This run uses the ASAP7 PDK with modified .lib files. The gates' delay, capacitance and power values were changed, so the results differ from those of the original ASAP7. The other PDK files (.lef, .gds, wire RC) are unchanged.

==> src/rtl/spi_arb_pkg.sv <==
// spi_arb_pkg: shared types and constants for the SPI bus arbiter.
//   state_t   - arbiter FSM states
//   REQ_INERT - requester index of the inertial sensor interface
//   REQ_A2D   - requester index of the battery A2D
//   umax      - unsigned maximum, used for parameter-derived widths
//   req_oh    - one-hot requester vector from a winner index
package spi_arb_pkg;

    typedef enum logic [1:0] {
        IDLE  = 2'd0,
        START = 2'd1,
        BUSY  = 2'd2,
        GUARD = 2'd3
    } state_t;

    localparam int unsigned REQ_INERT = 0;
    localparam int unsigned REQ_A2D   = 1;

    function automatic int unsigned umax(input int unsigned a, input int unsigned b);
        return (a > b) ? a : b;
    endfunction

    function automatic logic [1:0] req_oh(input logic w);
        logic [1:0] oh;
        oh = 2'b00;
        if (w) oh[REQ_A2D] = 1'b1;
        else   oh[REQ_INERT] = 1'b1;
        return oh;
    endfunction

endpackage

==> src/rtl/spi_arb_tmr.sv <==
// spi_arb_tmr: up-counter with synchronous clear and a programmable terminal count.
// Shared by the arbiter for the inter-transaction guard gap and the BUSY watchdog.
//   clk   - system clock
//   rst_n - asynchronous active-low reset
//   clr   - clear counter to zero (takes priority over en)
//   en    - count enable; the counter saturates at limit and never wraps
//   limit - terminal count value
//   tc    - high while the count equals limit
module spi_arb_tmr #(
    parameter int unsigned WIDTH = 4
) (
    input  logic             clk,
    input  logic             rst_n,
    input  logic             clr,
    input  logic             en,
    input  logic [WIDTH-1:0] limit,
    output logic             tc
);

    logic [WIDTH-1:0] cnt_q, cnt_d;

    assign tc = (cnt_q == limit);

    always_comb begin
        cnt_d = cnt_q;
        if (clr) begin
            cnt_d = '0;
        end else if (en && !tc) begin
            cnt_d = cnt_q + 1'b1;
        end
    end

    always_ff @(posedge clk or negedge rst_n) begin
        if (!rst_n) cnt_q <= '0;
        else        cnt_q <= cnt_d;
    end

endmodule

==> src/rtl/spi_bus_arbiter.sv <==
// spi_bus_arbiter: shares one SPI monarch between the inertial sensor interface (req 0)
// and the battery A2D (req 1). Round-robin, one transaction at a time, with a guard gap
// of GAP_CYCLES idle clocks after every transaction.
// Optional BUSY watchdog enabled by defining SPI_ARB_TMO_EN (TMO_CYCLES clocks).
// Ports:
//   clk, rst_n          - clock, asynchronous active-low reset
//   req[1:0]            - level requests, held with cmd stable until own done
//   cmd0, cmd1          - SPI command words of requester 0 / 1
//   done[1:0], err[1:0] - one-clock completion / watchdog-abort pulses to the winner
//   rd_data             - last SPI read word, valid with done
//   gnt[1:0]            - one-hot grant, grant cycle through done cycle
//   spi_wrt, spi_cmd    - start strobe and latched command to the SPI monarch
//   spi_done, spi_rd_data - completion pulse and read data from the SPI monarch
//   ss_sel              - slave select route (0 inertial, 1 A2D)
module spi_bus_arbiter
    import spi_arb_pkg::*;
#(
    parameter int unsigned GAP_CYCLES = 4,
    parameter int unsigned TMO_CYCLES = 1024
) (
    input  logic        clk,
    input  logic        rst_n,
    input  logic [1:0]  req,
    input  logic [15:0] cmd0,
    input  logic [15:0] cmd1,
    output logic [1:0]  done,
    output logic [1:0]  err,
    output logic [15:0] rd_data,
    output logic [1:0]  gnt,
    output logic        spi_wrt,
    output logic [15:0] spi_cmd,
    input  logic        spi_done,
    input  logic [15:0] spi_rd_data,
    output logic        ss_sel
);

    localparam int unsigned CW = $clog2(umax(umax(GAP_CYCLES, TMO_CYCLES), 1) + 1);
    // Terminal counts are N-1 because the counter sits at 0 on the first cycle of a state.
    localparam logic [CW-1:0] GAP_LIM = CW'(umax(GAP_CYCLES, 1) - 1);

    state_t      state_q, state_d;
    logic        last_q, last_d;
    logic [1:0]  gnt_q, gnt_d;
    logic [15:0] spi_cmd_q, spi_cmd_d;
    logic        ss_sel_q, ss_sel_d;
    logic [15:0] rd_data_q, rd_data_d;
    logic [1:0]  done_q, done_d;
    logic        spi_wrt_q, spi_wrt_d;

    logic        win;
    logic        grant;
    logic        finish;
    logic        tmo_hit;
    logic        tmr_clr;
    logic        tmr_en;
    logic [CW-1:0] tmr_limit;
    logic        tmr_tc;

    // Both requesting: the one not served last wins. Otherwise the sole requester wins.
    assign win    = (req == 2'b11) ? ~last_q : req[REQ_A2D];
    assign grant  = (state_q == IDLE) && (|req);
    assign finish = (state_q == BUSY) && spi_done;

    // Counter restarts from zero on every state entry.
    assign tmr_clr = (state_d != state_q);

`ifdef SPI_ARB_TMO_EN
    localparam logic [CW-1:0] TMO_LIM = CW'(umax(TMO_CYCLES, 1) - 1);
    assign tmr_en    = (state_q == GUARD) || (state_q == BUSY);
    assign tmr_limit = (state_q == GUARD) ? GAP_LIM : TMO_LIM;
    assign tmo_hit   = (state_q == BUSY) && tmr_tc;
`else
    assign tmr_en    = (state_q == GUARD);
    assign tmr_limit = GAP_LIM;
    assign tmo_hit   = 1'b0;
`endif

    spi_arb_tmr #(
        .WIDTH (CW)
    ) u_tmr (
        .clk   (clk),
        .rst_n (rst_n),
        .clr   (tmr_clr),
        .en    (tmr_en),
        .limit (tmr_limit),
        .tc    (tmr_tc)
    );

    // State register
    always_ff @(posedge clk or negedge rst_n) begin
        if (!rst_n) state_q <= IDLE;
        else        state_q <= state_d;
    end

    // Next-state logic
    always_comb begin
        state_d = state_q;
        unique case (state_q)
            IDLE:  if (|req) state_d = START;
            START: state_d = BUSY;
            BUSY: begin
                if (spi_done || tmo_hit) state_d = (GAP_CYCLES == 0) ? IDLE : GUARD;
            end
            GUARD: if (tmr_tc) state_d = IDLE;
            default: state_d = IDLE;
        endcase
    end

    // Output / datapath next values
    always_comb begin
        last_d    = last_q;
        gnt_d     = gnt_q;
        spi_cmd_d = spi_cmd_q;
        ss_sel_d  = ss_sel_q;
        rd_data_d = rd_data_q;
        done_d    = 2'b00;
        spi_wrt_d = (state_q == START);

        // gnt stays up through the done/err cycle, then drops; a new grant overrides.
        if ((|done_q) || (|err)) gnt_d = 2'b00;
        if (grant) begin
            gnt_d     = req_oh(win);
            spi_cmd_d = win ? cmd1 : cmd0;
            ss_sel_d  = win;
            last_d    = win;
        end
        if (finish) begin
            rd_data_d = spi_rd_data;
            done_d    = req_oh(ss_sel_q);
        end
    end

    always_ff @(posedge clk or negedge rst_n) begin
        if (!rst_n) begin
            last_q    <= 1'b1;
            gnt_q     <= 2'b00;
            spi_cmd_q <= 16'h0000;
            ss_sel_q  <= 1'b0;
            rd_data_q <= 16'h0000;
            done_q    <= 2'b00;
            spi_wrt_q <= 1'b0;
        end else begin
            last_q    <= last_d;
            gnt_q     <= gnt_d;
            spi_cmd_q <= spi_cmd_d;
            ss_sel_q  <= ss_sel_d;
            rd_data_q <= rd_data_d;
            done_q    <= done_d;
            spi_wrt_q <= spi_wrt_d;
        end
    end

`ifdef SPI_ARB_TMO_EN
    logic [1:0] err_q, err_d;

    // spi_done on the abort clock is a normal completion, so the abort needs !spi_done.
    always_comb begin
        err_d = 2'b00;
        if (tmo_hit && !spi_done) err_d = req_oh(ss_sel_q);
    end

    always_ff @(posedge clk or negedge rst_n) begin
        if (!rst_n) err_q <= 2'b00;
        else        err_q <= err_d;
    end

    assign err = err_q;
`else
    assign err = 2'b00;
`endif

    assign gnt     = gnt_q;
    assign spi_cmd = spi_cmd_q;
    assign ss_sel  = ss_sel_q;
    assign rd_data = rd_data_q;
    assign done    = done_q;
    assign spi_wrt = spi_wrt_q;

endmodule

==> config.mk <==
export PLATFORM = asap7
export DESIGN_NAME = spi_bus_arbiter
export DESIGN_NICKNAME = d
export VERILOG_FILES = /design/src/rtl/spi_arb_pkg.sv /design/src/rtl/spi_arb_tmr.sv /design/src/rtl/spi_bus_arbiter.sv
export SDC_FILE = /design/constraint.sdc
export NUM_CORES = 1
export LEC_CHECK = 0
export BC_NLDM_LIB_FILES = /design/modified/asap7sc7p5t_AO_RVT_FF_nldm_211120.lib /design/modified/asap7sc7p5t_INVBUF_RVT_FF_nldm_220122.lib /design/modified/asap7sc7p5t_OA_RVT_FF_nldm_211120.lib /design/modified/asap7sc7p5t_SIMPLE_RVT_FF_nldm_211120.lib /design/modified/asap7sc7p5t_SEQ_RVT_FF_nldm_220123.lib
export BUFFER_PORTS_ARGS = -buffer_cell BUFx2_ASAP7_75t_R
export CAP_MARGIN = 0
export CORE_MARGIN = 0.5
export CORE_UTILIZATION = 57
export CORNER = BC
export CTS_BUF_LIST = BUFx4_ASAP7_75t_R BUFx8_ASAP7_75t_R
export CTS_CLUSTER_DIAMETER = 25
export DETAILED_ROUTE_END_ITERATION = 8
export GPL_ROUTABILITY_DRIVEN = 0
export PLACE_DENSITY = 0.88
export SETUP_SLACK_MARGIN = 20.0
export SLEW_MARGIN = 0
export SYNTH_ARGS = -nofsm -noshare
export SYNTH_HDL_FRONTEND = slang
export SYNTH_SLANG_ARGS = --single-unit
==> constraint.sdc <==
# times in ps, capacitances in fF
create_clock -name clk -period 220 [get_ports clk]
set_clock_uncertainty 20 [all_clocks]
set_input_delay 22 -clock clk [delete_from_list [all_inputs] [get_ports clk]]
set_output_delay 22 -clock clk [all_outputs]
set_load 2 [all_outputs]
==> asap7_excerpts/config.mk <==
# Some lines of asap7/config.mk
# The design's config.mk overrides what is set with ?=.
export DONT_USE_CELLS          = *x1p*_ASAP7* *xp*_ASAP7*
export DONT_USE_CELLS          += SDF* ICG*
export MIN_ROUTING_LAYER       ?= M2
export MIN_CLK_ROUTING_LAYER   ?= M4
export MAX_ROUTING_LAYER       ?= M7
==> asap7_excerpts/tech.lef <==
# Some lines of asap7/lef/asap7_tech_1x_201209.lef
LAYER M2
  TYPE ROUTING ;
  DIRECTION HORIZONTAL ;
  WIDTH 0.018 ;
  PITCH 0.045 0.036 ;
END M2
LAYER M3
  TYPE ROUTING ;
  DIRECTION VERTICAL ;
  PITCH 0.036 ;
  WIDTH 0.018 ;
END M3
LAYER M4
  TYPE ROUTING ;
  DIRECTION HORIZONTAL ;
  PITCH 0.048 ;
  WIDTH 0.024 ;
END M4
LAYER M5
  TYPE ROUTING ;
  DIRECTION VERTICAL ;
  PITCH 0.048 ;
  WIDTH 0.024 ;
END M5
LAYER M6
  TYPE ROUTING ;
  DIRECTION HORIZONTAL ;
  PITCH 0.064 ;
  WIDTH 0.032 ;
END M6
LAYER M7
  TYPE ROUTING ;
  DIRECTION VERTICAL ;
  PITCH 0.064 ;
  WIDTH 0.032 ;
  TYPE ROUTING ;
  DIRECTION VERTICAL ;
END M7
# Some lines of asap7/lef/asap7sc7p5t_28_R_1x_220121a.lef
SITE asap7sc7p5t
  CLASS CORE ;
  SIZE 0.054 BY 0.270 ;
END asap7sc7p5t
==> asap7_excerpts/setRC.tcl <==
# Some lines of asap7/setRC.tcl
# Resistance in kohm and capacitance in fF, per um of wire. Final timing uses extracted values instead.
set_layer_rc -layer M2 -resistance 4.62311E-02 -capacitance 1.84542E-01
set_layer_rc -layer M3 -resistance 3.63251E-02 -capacitance 1.53955E-01
set_layer_rc -layer M4 -resistance 2.03083E-02 -capacitance 1.89434E-01
set_layer_rc -layer M5 -resistance 1.93005E-02 -capacitance 1.71593E-01
set_layer_rc -layer M6 -resistance 1.18619E-02 -capacitance 1.76146E-01
set_layer_rc -layer M7 -resistance 1.25311E-02 -capacitance 1.47030E-01
set_wire_rc -signal -resistance 3.23151E-02 -capacitance 1.73323E-01
set_wire_rc -clock -resistance 5.13971E-02 -capacitance 1.44549E-01
==> asap7_excerpts/modified/cells.lib <==
/* modified .lib (not the original values) */
/* An excerpt, not the whole library; the values are the modified ones that the flow read. Cells:
   for some kinds of gate, the type with the most instances after synthesis. Some cells of the worst
   setup path after synthesis are included. Delay tables are given for some arcs of that path, cut
   to the rows and columns near its slews and loads. Of an arc's conditions, only those that set its
   delay on the path are kept. Further tables are examples, with their first few index points only.
   All files have the units and conditions of the first. Everything else is left out. */
/* /design/modified/asap7sc7p5t_AO_RVT_FF_nldm_211120.lib (modified) */
library (asap7sc7p5t_AO_RVT_FF_nldm_211120) {
  delay_model : table_lookup;
  capacitive_load_unit (1,ff);
  leakage_power_unit : "1pW";
  time_unit : "1ps";
  voltage_unit : "1V";
  nom_voltage : 0.77;
  lu_table_template (delay_template_7x7_x1) {
    variable_1 : input_net_transition;
    variable_2 : total_output_net_capacitance;
  }
  cell (AO21x1_ASAP7_75t_R) {
    area : 0.08748;
    leakage_power () {
      value : 85.2957;
    }
    pin (Y) {
      direction : output;
      function : "(A1 * A2) + (B)";
    }
    pin (A1) {
      direction : input;
      capacitance : 0.589008;
      rise_capacitance : 0.589008;
      fall_capacitance : 0.581017;
    }
    pin (A2) {
      direction : input;
      capacitance : 0.602464;
      rise_capacitance : 0.602464;
      fall_capacitance : 0.602301;
    }
    pin (B) {
      direction : input;
      capacitance : 0.60274;
      rise_capacitance : 0.595477;
      fall_capacitance : 0.60274;
    }
  }
  cell (AOI21x1_ASAP7_75t_R) {
    area : 0.11664;
    pin (Y) {
      direction : output;
      function : "(!A1 * !B) + (!A2 * !B)";
      timing () {
        related_pin : "B";
        timing_sense : negative_unate;
        timing_type : combinational;
        when : "(A1 * !A2)";
        cell_fall (delay_template_7x7_x1) {
          index_1 ("5, 10, 20, 40");
          index_2 ("1.44, 2.88");
          values ( \
            "4.12937, 5.82615", \
            "5.11689, 6.79789", \
            "6.48491, 8.60964", \
            "8.28923, 11.1324" \
          );
        }
      }
    }
    pin (A1) {
      direction : input;
      capacitance : 1.1778;
      rise_capacitance : 1.16212;
      fall_capacitance : 1.1778;
    }
    pin (A2) {
      direction : input;
      capacitance : 1.03528;
      rise_capacitance : 1.0344;
      fall_capacitance : 1.03528;
    }
    pin (B) {
      direction : input;
      capacitance : 1.17954;
      rise_capacitance : 1.17954;
      fall_capacitance : 1.17717;
    }
  }
}
/* /design/modified/asap7sc7p5t_INVBUF_RVT_FF_nldm_220122.lib (modified) */
library (asap7sc7p5t_INVBUF_RVT_FF_nldm_211120) {
  lu_table_template (delay_template_7x7_x1) {
    variable_1 : input_net_transition;
    variable_2 : total_output_net_capacitance;
  }
  power_lut_template (power_template_7x7_x1) {
    variable_1 : input_transition_time;
    variable_2 : total_output_net_capacitance;
  }
  cell (BUFx2_ASAP7_75t_R) {
    area : 0.0729;
    leakage_power () {
      value : 70.4527;
    }
    pin (Y) {
      direction : output;
      function : "A";
    }
    pin (A) {
      direction : input;
      capacitance : 0.525108;
      rise_capacitance : 0.525108;
      fall_capacitance : 0.524802;
    }
  }
  cell (BUFx6f_ASAP7_75t_R) {
    area : 0.1458;
    pin (Y) {
      direction : output;
      function : "A";
      timing () {
        related_pin : "A";
        timing_sense : positive_unate;
        timing_type : combinational;
        cell_fall (delay_template_7x7_x1) {
          index_1 ("5, 10");
          index_2 ("2.88, 5.76");
          values ( \
            "6.99726, 7.9758", \
            "8.01906, 8.99046" \
          );
        }
      }
    }
    pin (A) {
      direction : input;
      capacitance : 1.21318;
      rise_capacitance : 1.21318;
      fall_capacitance : 1.20995;
    }
  }
  cell (INVx1_ASAP7_75t_R) {
    area : 0.04374;
    leakage_power () {
      value : 16.3081;
    }
    pin (Y) {
      direction : output;
      function : "!A";
      timing () {
        related_pin : "A";
        timing_sense : negative_unate;
        timing_type : combinational;
        cell_rise (delay_template_7x7_x1) {
          index_1 ("5, 10");
          index_2 ("0.72, 1.44, 2.88");
          values ( \
            "3.39772, 4.68966, 7.21948", \
            "4.36463, 5.78979, 8.30821" \
          );
        }
      }
      internal_power () {
        related_pin : "A";
        rise_power (power_template_7x7_x1) {
          index_1 ("5, 10, 20");
          index_2 ("0.72, 1.44, 2.88");
          values ( \
            "0.193581, 0.199371, 0.204121", \
            "0.186386, 0.18987, 0.193397", \
            "0.188899, 0.190261, 0.191396" \
          );
        }
      }
    }
    pin (A) {
      direction : input;
      capacitance : 0.608507;
      rise_capacitance : 0.608473;
      fall_capacitance : 0.608507;
    }
  }
}
/* /design/modified/asap7sc7p5t_OA_RVT_FF_nldm_211120.lib (modified) */
library (asap7sc7p5t_OA_RVT_FF_nldm_211120) {
  lu_table_template (delay_template_7x7_x1) {
    variable_1 : input_net_transition;
    variable_2 : total_output_net_capacitance;
  }
  cell (OA211x2_ASAP7_75t_R) {
    area : 0.11664;
    pin (Y) {
      direction : output;
      function : "(A1 * B * C) + (A2 * B * C)";
      timing () {
        related_pin : "C";
        timing_sense : positive_unate;
        timing_type : combinational;
        when : "(A1 * A2 * B)";
        cell_fall (delay_template_7x7_x1) {
          index_1 ("5, 10");
          index_2 ("1.44, 2.88");
          values ( \
            "14.1147, 15.625", \
            "14.9087, 16.4259" \
          );
        }
      }
    }
    pin (A1) {
      direction : input;
      capacitance : 0.438344;
      rise_capacitance : 0.434678;
      fall_capacitance : 0.438344;
    }
    pin (A2) {
      direction : input;
      capacitance : 0.462039;
      rise_capacitance : 0.461754;
      fall_capacitance : 0.462039;
    }
    pin (B) {
      direction : input;
      capacitance : 0.353984;
      rise_capacitance : 0.353984;
      fall_capacitance : 0.348536;
    }
    pin (C) {
      direction : input;
      capacitance : 0.362281;
      rise_capacitance : 0.362281;
      fall_capacitance : 0.355705;
    }
  }
  cell (OAI21x1_ASAP7_75t_R) {
    area : 0.11664;
    leakage_power () {
      value : 45.7873;
    }
    pin (Y) {
      direction : output;
      function : "(!A1 * !A2) + (!B)";
    }
    pin (A1) {
      direction : input;
      capacitance : 1.00376;
      rise_capacitance : 1.00376;
      fall_capacitance : 0.992185;
    }
    pin (A2) {
      direction : input;
      capacitance : 0.873925;
      rise_capacitance : 0.872864;
      fall_capacitance : 0.873925;
    }
    pin (B) {
      direction : input;
      capacitance : 1.1169;
      rise_capacitance : 1.1164;
      fall_capacitance : 1.1169;
    }
  }
}
/* /design/modified/asap7sc7p5t_SIMPLE_RVT_FF_nldm_211120.lib (modified) */
library (asap7sc7p5t_SIMPLE_RVT_FF_nldm_250407) {
  lu_table_template (delay_template_7x7) {
    variable_1 : input_net_transition;
    variable_2 : total_output_net_capacitance;
  }
  power_lut_template (power_template_7x7) {
    variable_1 : input_transition_time;
    variable_2 : total_output_net_capacitance;
  }
  cell (AND2x2_ASAP7_75t_R) {
    area : 0.08748;
    cell_leakage_power : 97.7868;
    leakage_power () {
      value : 97.7868;
    }
    pin (Y) {
      direction : output;
      function : "(A * B)";
      internal_power () {
        related_pin : "B";
        rise_power (power_template_7x7) {
          index_1 ("5, 10, 20");
          index_2 ("1.44, 2.88");
          values ( \
            "0.646771, 0.668369", \
            "0.636991, 0.65587", \
            "0.624683, 0.63636" \
          );
        }
      }
    }
    pin (A) {
      direction : input;
      capacitance : 0.407179;
      rise_capacitance : 0.407179;
      fall_capacitance : 0.39905;
    }
    pin (B) {
      direction : input;
      capacitance : 0.415448;
      rise_capacitance : 0.41482;
      fall_capacitance : 0.415448;
    }
  }
  cell (AND3x1_ASAP7_75t_R) {
    area : 0.08748;
    pin (Y) {
      direction : output;
      function : "(A * B * C)";
      timing () {
        related_pin : "B";
        timing_sense : positive_unate;
        timing_type : combinational;
        cell_rise (delay_template_7x7) {
          index_1 ("10, 20");
          index_2 ("0.72, 1.44");
          values ( \
            "14.1749, 16.2525", \
            "15.6634, 17.7526" \
          );
        }
      }
    }
    pin (A) {
      direction : input;
      capacitance : 0.470392;
      rise_capacitance : 0.469744;
      fall_capacitance : 0.470392;
    }
    pin (B) {
      direction : input;
      capacitance : 0.440962;
      rise_capacitance : 0.440962;
      fall_capacitance : 0.432919;
    }
    pin (C) {
      direction : input;
      capacitance : 0.4647;
      rise_capacitance : 0.4647;
      fall_capacitance : 0.456104;
    }
  }
  cell (NAND2x1_ASAP7_75t_R) {
    area : 0.08748;
    cell_leakage_power : 66.4507;
    leakage_power () {
      value : 66.4507;
    }
    pin (Y) {
      direction : output;
      function : "(!A) + (!B)";
      timing () {
        related_pin : "A";
        timing_sense : negative_unate;
        timing_type : combinational;
        cell_rise (delay_template_7x7) {
          index_1 ("5, 10");
          index_2 ("0.72, 1.44");
          values ( \
            "5.81621, 7.3179", \
            "7.04549, 8.55615" \
          );
        }
      }
    }
    pin (A) {
      direction : input;
      capacitance : 0.841604;
      rise_capacitance : 0.841604;
      fall_capacitance : 0.815342;
    }
    pin (B) {
      direction : input;
      capacitance : 0.842829;
      rise_capacitance : 0.841573;
      fall_capacitance : 0.842829;
    }
  }
  cell (NOR2x1_ASAP7_75t_R) {
    area : 0.08748;
    cell_leakage_power : 33.4872;
    leakage_power () {
      value : 33.4872;
    }
    pin (Y) {
      direction : output;
      function : "(!A * !B)";
      timing () {
        related_pin : "A";
        timing_sense : negative_unate;
        timing_type : combinational;
        cell_rise (delay_template_7x7) {
          index_1 ("5, 10");
          index_2 ("0.72, 1.44, 2.88");
          values ( \
            "3.70679, 4.73882, 6.75734", \
            "4.37261, 5.43758, 7.4662" \
          );
        }
      }
    }
    pin (A) {
      direction : input;
      capacitance : 0.838869;
      rise_capacitance : 0.810618;
      fall_capacitance : 0.838869;
    }
    pin (B) {
      direction : input;
      capacitance : 0.850226;
      rise_capacitance : 0.850226;
      fall_capacitance : 0.848717;
    }
  }
  cell (OR2x2_ASAP7_75t_R) {
    area : 0.08748;
    cell_leakage_power : 56.6035;
    leakage_power () {
      value : 56.6035;
    }
    pin (Y) {
      direction : output;
      function : "(A) + (B)";
      timing () {
        related_pin : "A";
        timing_sense : positive_unate;
        timing_type : combinational;
        cell_rise (delay_template_7x7) {
          index_1 ("5, 10");
          index_2 ("1.44, 2.88");
          values ( \
            "9.85575, 11.4809", \
            "10.9326, 12.5536" \
          );
        }
      }
    }
    pin (A) {
      direction : input;
      capacitance : 0.48226;
      rise_capacitance : 0.471669;
      fall_capacitance : 0.48226;
    }
    pin (B) {
      direction : input;
      capacitance : 0.480515;
      rise_capacitance : 0.480515;
      fall_capacitance : 0.480036;
    }
  }
  cell (TIEHIx1_ASAP7_75t_R) {
    area : 0.04374;
    cell_leakage_power : 0.432423;
    leakage_power () {
      value : 0.432423;
    }
    pin (H) {
      direction : output;
      function : "1";
    }
  }
  cell (XOR2x1_ASAP7_75t_R) {
    area : 0.17496;
    cell_leakage_power : 127.142;
    leakage_power () {
      value : 127.142;
    }
    pin (Y) {
      direction : output;
      function : "(A * !B) + (!A * B)";
      timing () {
        related_pin : "A";
        timing_sense : non_unate;
        timing_type : combinational;
        cell_rise (delay_template_7x7) {
          index_1 ("5, 10, 20");
          index_2 ("0.72, 1.44, 2.88");
          values ( \
            "6.55911, 8.15104, 11.2316", \
            "7.47272, 9.07191, 12.1761", \
            "8.88503, 10.7334, 14.0493" \
          );
        }
      }
    }
    pin (A) {
      direction : input;
      capacitance : 1.1223;
      rise_capacitance : 1.1223;
      fall_capacitance : 1.11388;
    }
    pin (B) {
      direction : input;
      capacitance : 1.11997;
      rise_capacitance : 1.11997;
      fall_capacitance : 1.07944;
    }
  }
}
/* /design/modified/asap7sc7p5t_SEQ_RVT_FF_nldm_220123.lib (modified) */
library (asap7sc7p5t_SEQ_RVT_FF_nldm_220123) {
  lu_table_template (delay_template_7x7) {
    variable_1 : input_net_transition;
    variable_2 : total_output_net_capacitance;
  }
  power_lut_template (passive_power_template_7x1) {
    variable_1 : input_transition_time;
  }
  cell (DFFASRHQNx1_ASAP7_75t_R) {
    area : 0.37908;
    leakage_power () {
      value : 148.723;
    }
    pin (QN) {
      direction : output;
      function : "IQN";
      timing () {
        related_pin : "CLK";
        timing_sense : non_unate;
        timing_type : rising_edge;
        cell_rise (delay_template_7x7) {
          index_1 ("5, 10");
          index_2 ("1.44, 2.88, 5.76, 11.52");
          values ( \
            "20.6427, 23.6158, 28.5515, 36.9477", \
            "21.4205, 24.395, 29.3298, 37.7448" \
          );
        }
      }
    }
    pin (CLK) {
      direction : input;
      capacitance : 0.427679;
      rise_capacitance : 0.427679;
      fall_capacitance : 0.427514;
      internal_power () {
        when : "(!D * !RESETN * !SETN * !QN)";
        rise_power (passive_power_template_7x1) {
          index_1 ("5, 10");
          values ( \
            "0.31443, 0.30988" \
          );
        }
      }
    }
    pin (D) {
      direction : input;
      capacitance : 0.529915;
      rise_capacitance : 0.529915;
      fall_capacitance : 0.527434;
    }
    pin (RESETN) {
      direction : input;
      capacitance : 0.682473;
      rise_capacitance : 0.682473;
      fall_capacitance : 0.680258;
    }
    pin (SETN) {
      direction : input;
      capacitance : 0.989791;
      rise_capacitance : 0.987793;
      fall_capacitance : 0.989791;
    }
    ff (IQN,IQNN) {
      clear : "!SETN";
      clocked_on : "CLK";
      next_state : "!D";
      preset : "!RESETN";
    }
  }
}
Results with the modified .lib:
### Word level (Yosys, flattened, before mapping)

Cells that the tools add are included.

* register bits: 52
* output and inout bits: 40
* logic and storage cells: 41

* add/sub/neg operators: 1
* equal/unequal tests: 6
* mux-type cells: 15
* bitwise operators: 1
* reductions and logical operators: 9

Operator list (count)
* $mux 11: 2
* $mux 16: 1
* $mux 2: 6
* $add 11x1->11 const B: 1
* $eq 11x2->1 const B: 1
* $pmux 2 s4: 1
* $eq 2x2->1 const B: 3
* $mux 1: 5
* $reduce_bool 2->1: 2
* $reduce_or 2->1: 2
* $logic_and 1x1->1: 3
* $eq 2x1->1 const B: 1
* $logic_not 2->1: 1
* $ne 2x2->1: 1
* $logic_not 1->1: 1
* $not 1->1: 1

### Longest topological paths before layout

* depth in word-level cells: 5
* depth in mapped cells: 7
* mapped depth without buffers: 4

### Modules after synthesis

Synthesis repeated with hierarchy kept, for this count alone.

* cells, all modules: 253
* area, all modules: 38.841 um2

Modules (own cells, without submodules)
* spi_bus_arbiter: instances 1, cells each 170, area each 26.988 um2, sequential area each 15.542 um2
* spi_arb_tmr: instances 1, cells each 83, area each 11.854 um2, sequential area each 4.170 um2

### Least setup slack after synthesis

No wires, ideal clock.

* path type: register -> register
* from: register u_tmr.cnt_q[3]
* to: register u_tmr.cnt_q[2]
* arrival: 99.4 ps
* data required time: 197.8 ps
* setup slack: 98.4 ps
* cell stages (with the launch flop): 7
* buffers on the path: 2
* period minus slack after synthesis: 121.6 ps
* cells stage by stage: DFFASRHQNx1 -> AND3x1 -> AND5x2 -> AOI21x1 -> BUFx6f -> OA211x2 -> BUFx6f

* word-level cells in the longest chain between the ends: 5
* elaborated cells between the ends (all ways): 8
* those cells by class: eq/ne: 2; mux: 3; reduce/logical: 3

Ends and longest elaborated chain
* start, declared: RTL line spi_arb_tmr.sv:20 `logic [WIDTH-1:0] cnt_q, cnt_d;`
* start signal, assigned: RTL line spi_arb_tmr.sv:35 `else cnt_q <= cnt_d;`
* $eq 11x2->1 *: RTL line spi_arb_tmr.sv:22 `assign tc = (cnt_q == limit);`
* $mux 2: RTL line spi_bus_arbiter.sv:104 `GUARD: if (tmr_tc) state_d = IDLE;`
* $pmux 2 s4: RTL line spi_bus_arbiter.sv:98 `unique case (state_q)`
* $ne 2x2->1: RTL line spi_bus_arbiter.sv:65 `assign tmr_clr = (state_d != state_q);`
* $mux 11 / $reduce_bool 2->1 (equally long branches)

Mark *: on every way between the ends. The rest lies on a longest branch, timed or not.
A chain may end at the register's enable or synchronous reset.

### Worst setup path after layout

* from: register state_q[1]
* to: register spi_cmd_q[13], in the netlist spi_cmd[13]

* word-level cells in the longest chain between the ends: 2

Ends and longest elaborated chain
* start, declared: RTL line spi_bus_arbiter.sv:41 `state_t state_q, state_d;`
* start signal, assigned: RTL line spi_bus_arbiter.sv:92 `else state_q <= state_d;`
* $logic_not 2->1: RTL line spi_bus_arbiter.sv:61 `assign grant = (state_q == IDLE) && (|req);`
* $logic_and 1x1->1: RTL line spi_bus_arbiter.sv:61
* end signal, assigned: RTL line spi_bus_arbiter.sv:145 `spi_cmd_q <= spi_cmd_d;`
* end, declared: RTL line spi_bus_arbiter.sv:44 `logic [15:0] spi_cmd_q, spi_cmd_d;`

Every way passes these cells.

### Cells and area after synthesis, for the excerpt's cell types

Instances and area
* DFFASRHQNx1: count 52, total area 19.712 um2
* INVx1: count 43, total area 1.881 um2
* AND2x2: count 20, total area 1.750 um2
* AO21x1: count 19, total area 1.662 um2
* BUFx2: count 11, total area 0.802 um2
* OAI21x1: count 10, total area 1.166 um2
* BUFx6f: count 9, total area 1.312 um2
* OA211x2: count 9, total area 1.050 um2
* NOR2x1: count 6, total area 0.525 um2
* OR2x2: count 5, total area 0.437 um2
* AND3x1: count 4, total area 0.350 um2
* NAND2x1: count 3, total area 0.262 um2
* XOR2x1: count 1, total area 0.175 um2
* AOI21x1: count 1, total area 0.117 um2
* TIEHIx1: count 1, total area 0.044 um2
* types not in the excerpt (13): count 38, total area 5.263 um2
* all cells: count 232, total area 36.508 um2

### Cell delays on the worst setup path before layout

No wires, ideal clock.

* path type: register -> register
* clock arrival at the launching flip-flop: 0.0 ps

Arc by arc
* DFFASRHQNx1: timing arc CLK->QN, transitions rise->rise, slew at the input 0.0 ps, fanout 7, load 4.08 fF, cell delay 24.9 ps
* AND3x1: timing arc B->Y, transitions rise->rise, slew at the input 17.5 ps, fanout 2, load 1.19 fF, cell delay 16.6 ps
* AND5x2: timing arc D->Y, transitions rise->rise, slew at the input 9.6 ps, fanout 2, load 2.03 fF, cell delay 24.6 ps
* AOI21x1: timing arc B->Y, transitions rise->fall, slew at the input 11.1 ps, fanout 2, load 1.57 fF, cell delay 5.4 ps
* BUFx6f: timing arc A->Y, transitions fall->fall, slew at the input 7.7 ps, fanout 10, load 3.72 fF, cell delay 7.8 ps
* OA211x2: timing arc C->Y, transitions fall->fall, slew at the input 3.9 ps, fanout 1, load 1.21 fF, cell delay 13.7 ps
* BUFx6f: timing arc A->Y, transitions fall->fall, slew at the input 5.6 ps, fanout 1, load 0.53 fF, cell delay 6.3 ps

* arrival: 99.4 ps
* data required time: 197.8 ps
* setup slack: 98.4 ps

Results with the modified .lib:
==> impl_metrics.env <==
export IMPL_min_period_ps=146.3
export IMPL_clock_sinks=52
export IMPL_start_kind="flop"
export IMPL_power_w=0.001548
export IMPL_port_buffers=90
export IMPL_whs_ps=-3.415
export IMPL_timing_critical_path_cells="AND2x4 > NAND2x1 > BUFx3 > NOR2x1 > AO222x2 > BUFx2"
export IMPL_setup_violations_final=0
export IMPL_postSynth_asyncResetShare_pct=100.0
export IMPL_cts_buffers=5
export IMPL_die_y_microns=9.003
export IMPL_num_vias=3243
export IMPL_grt_remaining_overflow=0
export IMPL_first_pass_iters=3
export IMPL_commonest_cells_in_the_netlist="DFFASRHQNx1 (52), INVx1 (43), AND2x2 (20)"
export IMPL_crit_path_top_delay_cell="DFFASRHQNx1"
export IMPL_place_hpwl_microns=506.8
export IMPL_final_min_period_over_clock_period_pct=66.49
export IMPL_min_path_type="input port to async pin"
export IMPL_failed_checks="negative hold slack"
export IMPL_timing_worst_setup_path_type="flop to flop"
export IMPL_drt_wirelength_per_cell_microns=1.884
export IMPL_clk_root_buffer_cell="BUFx4"
export IMPL_area_growth_pct=41.34
export IMPL_synth_ff_latch_count=52
export IMPL_drtAntennaViolNets=0
export IMPL_final_setup_tns_ps=0
export IMPL_postCtsSetupRepairBufs=0
export IMPL_clock_pin_slew_of_the_registers_on_the_worst_case_setup_and_hold_paths_ps=13
export IMPL_cpPeakStageDelay_ps=30
export IMPL_grt_util_m4_pct=3.710
export IMPL_wl_m4_microns=122
export IMPL_grt_setup_unrepaired="no"
export IMPL_drt_total_wl_microns=946
export IMPL_synth_seq_area_share_pct=53.99
export IMPL_grtUsagem2_pct=28.87
export IMPL_m3_length_microns=501
export IMPL_hold_viol=3
export IMPL_synth_cells=232
export IMPL_final_max_slew_viol_count=0
export IMPL_fin_nets=496
export IMPL_grt_busiest_layer="M3"
export IMPL_route_layer_m2_wl_microns=252
export IMPL_timing_critical_path_arrival_ps=149
export IMPL_floorplan_die_area_sq_um=81.05
export IMPL_worst_path_max_fanout=20
export IMPL_first_global_vias=3013
export IMPL_grt_start_max_net_pins=53
export IMPL_synth_area_per_cell_sq_um=0.1574
export IMPL_synth_cell_type_count=28
export IMPL_antennaDiodeCount=0
export IMPL_viasPerCell=6.460
export IMPL_worst_slew_margin_rel_pct=64.29
export IMPL_htree_num_levels=2
export IMPL_dieWidth_microns=9.003
export IMPL_max_cap_violations=0
export IMPL_synth_area_leaders="DFFASRHQNx1 (54%), AO222x2 (7.7%), INVx1 (5.2%)"
export IMPL_design_portCount=93
export IMPL_yosysTopAreaCell="DFFASRHQNx1"
export IMPL_worst_endpoint_required_ps=223
export IMPL_worst_slew_pin_transition_ps=114.3
export IMPL_placed_area_sq_um=44.83
export IMPL_worstSetupEndpointType="flop"
export IMPL_global_route_usage_m3_pct=33.87
export IMPL_clock_path_buffers=2
export IMPL_drc_markers=0
export IMPL_grt_pass1_wl_microns=1432
export IMPL_total_leakage_power_nw=19.05
export IMPL_synthesis_area_sq_um=36.51
export IMPL_synthDominantCellAreaShare_pct=53.99
export IMPL_max_freq_mhz=6837
export IMPL_initial_utilization_pct=58.74
export IMPL_post_route_cells_drive_above_1_share_pct=53.60
export IMPL_run_status="finished, violations left"
export IMPL_design_core_area_sq_um=62.15
export IMPL_clock_tree_from_tritoncts="done"
export IMPL_vdd_ir_drop_max_mv=6.611
export IMPL_worst_skew_pair_late_latency_ps=26
export IMPL_stdcell_area_sq_um=51.60
export IMPL_power_density_cell_area_mw_per_mm2=29990
export IMPL_row_count=29
export IMPL_synth_ff_type="DFFASRHQNx1"
export IMPL_count_of_routing_violations_after_the_opening_detailed_route_iteration=88
export IMPL_ys_warns=1
export IMPL_grt_util_all_layers_pct=14.72
export IMPL_most_frequently_used_cell_type_in_the_post_synthesis_netlist="DFFASRHQNx1"
## cell usage in the layout, fill, tap and decap left out, types with 4 or more instances in the layout
cell         count
AO222x2         16
INVx1           43
BUFx2          173
AO21x1          19
NOR2x1           6
OA211x2          9
AND2x2          20
OR5x1            4
OR2x2            5
BUFx4            5
AND3x1           4
TIEHIx1         52
OAI21x1         10
OR3x1            4
DFFASRHQNx1     52
## per-stage QoR
step	instances	utilization [%]	setup slack [ps]	hold WS [ps]
2_1_floorplan	284	-	98.43	-11.15
4_1_cts	501	82.90	78.95	0.1683
6_report	502	83.02	73.73	-3.415
3_5_place_dp	411	72.13	81.67	4.662
5_1_grt	502	83.02	69.71	0.2334
3_3_place_gp	411	72.13	82.91	4.324
## worst paths after layout
path,startpoint,to,slack [ps],cells after the start
min in group clk,spi_rd_data[1],rd_data[1]$_DFFE_PN0P_,0.8,4
hold / removal,rst_n,spi_cmd[3]$_DFFE_PN0P_,-3,2
setup reg to reg,state_q[1]$_DFF_PN0_,spi_cmd[13]$_DFFE_PN0P_,74,6
setup / recovery,state_q[1]$_DFF_PN0_,spi_cmd[13]$_DFFE_PN0P_,74,6
max in group asynchronous,rst_n,last_q$_DFFE_PN1P_,141,2
hold reg to reg,rd_data[8]$_DFFE_PN0P_,rd_data[8]$_DFFE_PN0P_,5,2
## sequential cells by signal (all words and copies together), names as in the netlist, 2 cells and up
name / cells
done: 2
gnt: 2
state_q: 2
u_tmr.cnt_q: 11
rd_data: 16
spi_cmd: 16
## area by class of cell
type,instances,area [sq um]
clock buffer,5,0.5103
clock inverter,3,0.2041
fill,245,10.56
inverter,43,1.881
multi-input combinational,113,12.54
sequential,52,19.71
tap,58,1.691
tie,54,2.362
timing repair buffer,174,12.70
## logic make-up (layout without fill, tap and decap cells)
kind of cell / Yosys count / after routing / share of synthesized area [%]
buffers and inverters: 65 / 225 / 11.42
AND/OR/NAND/NOR: 52 / 52 / 13.66
AO/OA/AOI/OAI: 60 / 60 / 20.21
flip-flops: 52 / 52 / 53.99
other: 2 / 54 / 0.2396
XOR/XNOR: 1 / 1 / 0.4792
## metal layers
| layer | share of wire, % | up-vias |
|---|---|---|
| M7 | 0 | - |
| M6 | 0 | 0 |
| M5 | 7.3 | 0 |
| M4 | 13 | 85 |
| M3 | 53 | 328 |
| M2 | 27 | 1686 |
| M1 | - | 1144 |
## worst max-delay path: cells and delay by family, from the launching register on
family                 cells  cell delay [ps]
buffers and inverters      2               22
AO/OA/AOI/OAI              1               23
AND/OR/NAND/NOR            3               44
flip-flops                 1               30
## power by group
part	total (W)	switching [W]	leakage (nW)	internal, W
clock	0.000163	0.000107	0.373	0.0000561
combinational	0.000805	0.000379	14.1	0.000426
sequential	0.000579	0.0000747	4.53	0.000505
total	0.00155	0.000561	19.0	0.000987
## repair_timing
action | 4_1_cts | 5_1_grt
hold endpoints to repair | 37 | 1
endpoints found under the setup margin | 0 | 0
hold buffers | 82 | 1
resized for setup | 0 | 0
Power figures use the tool's default switching activity.
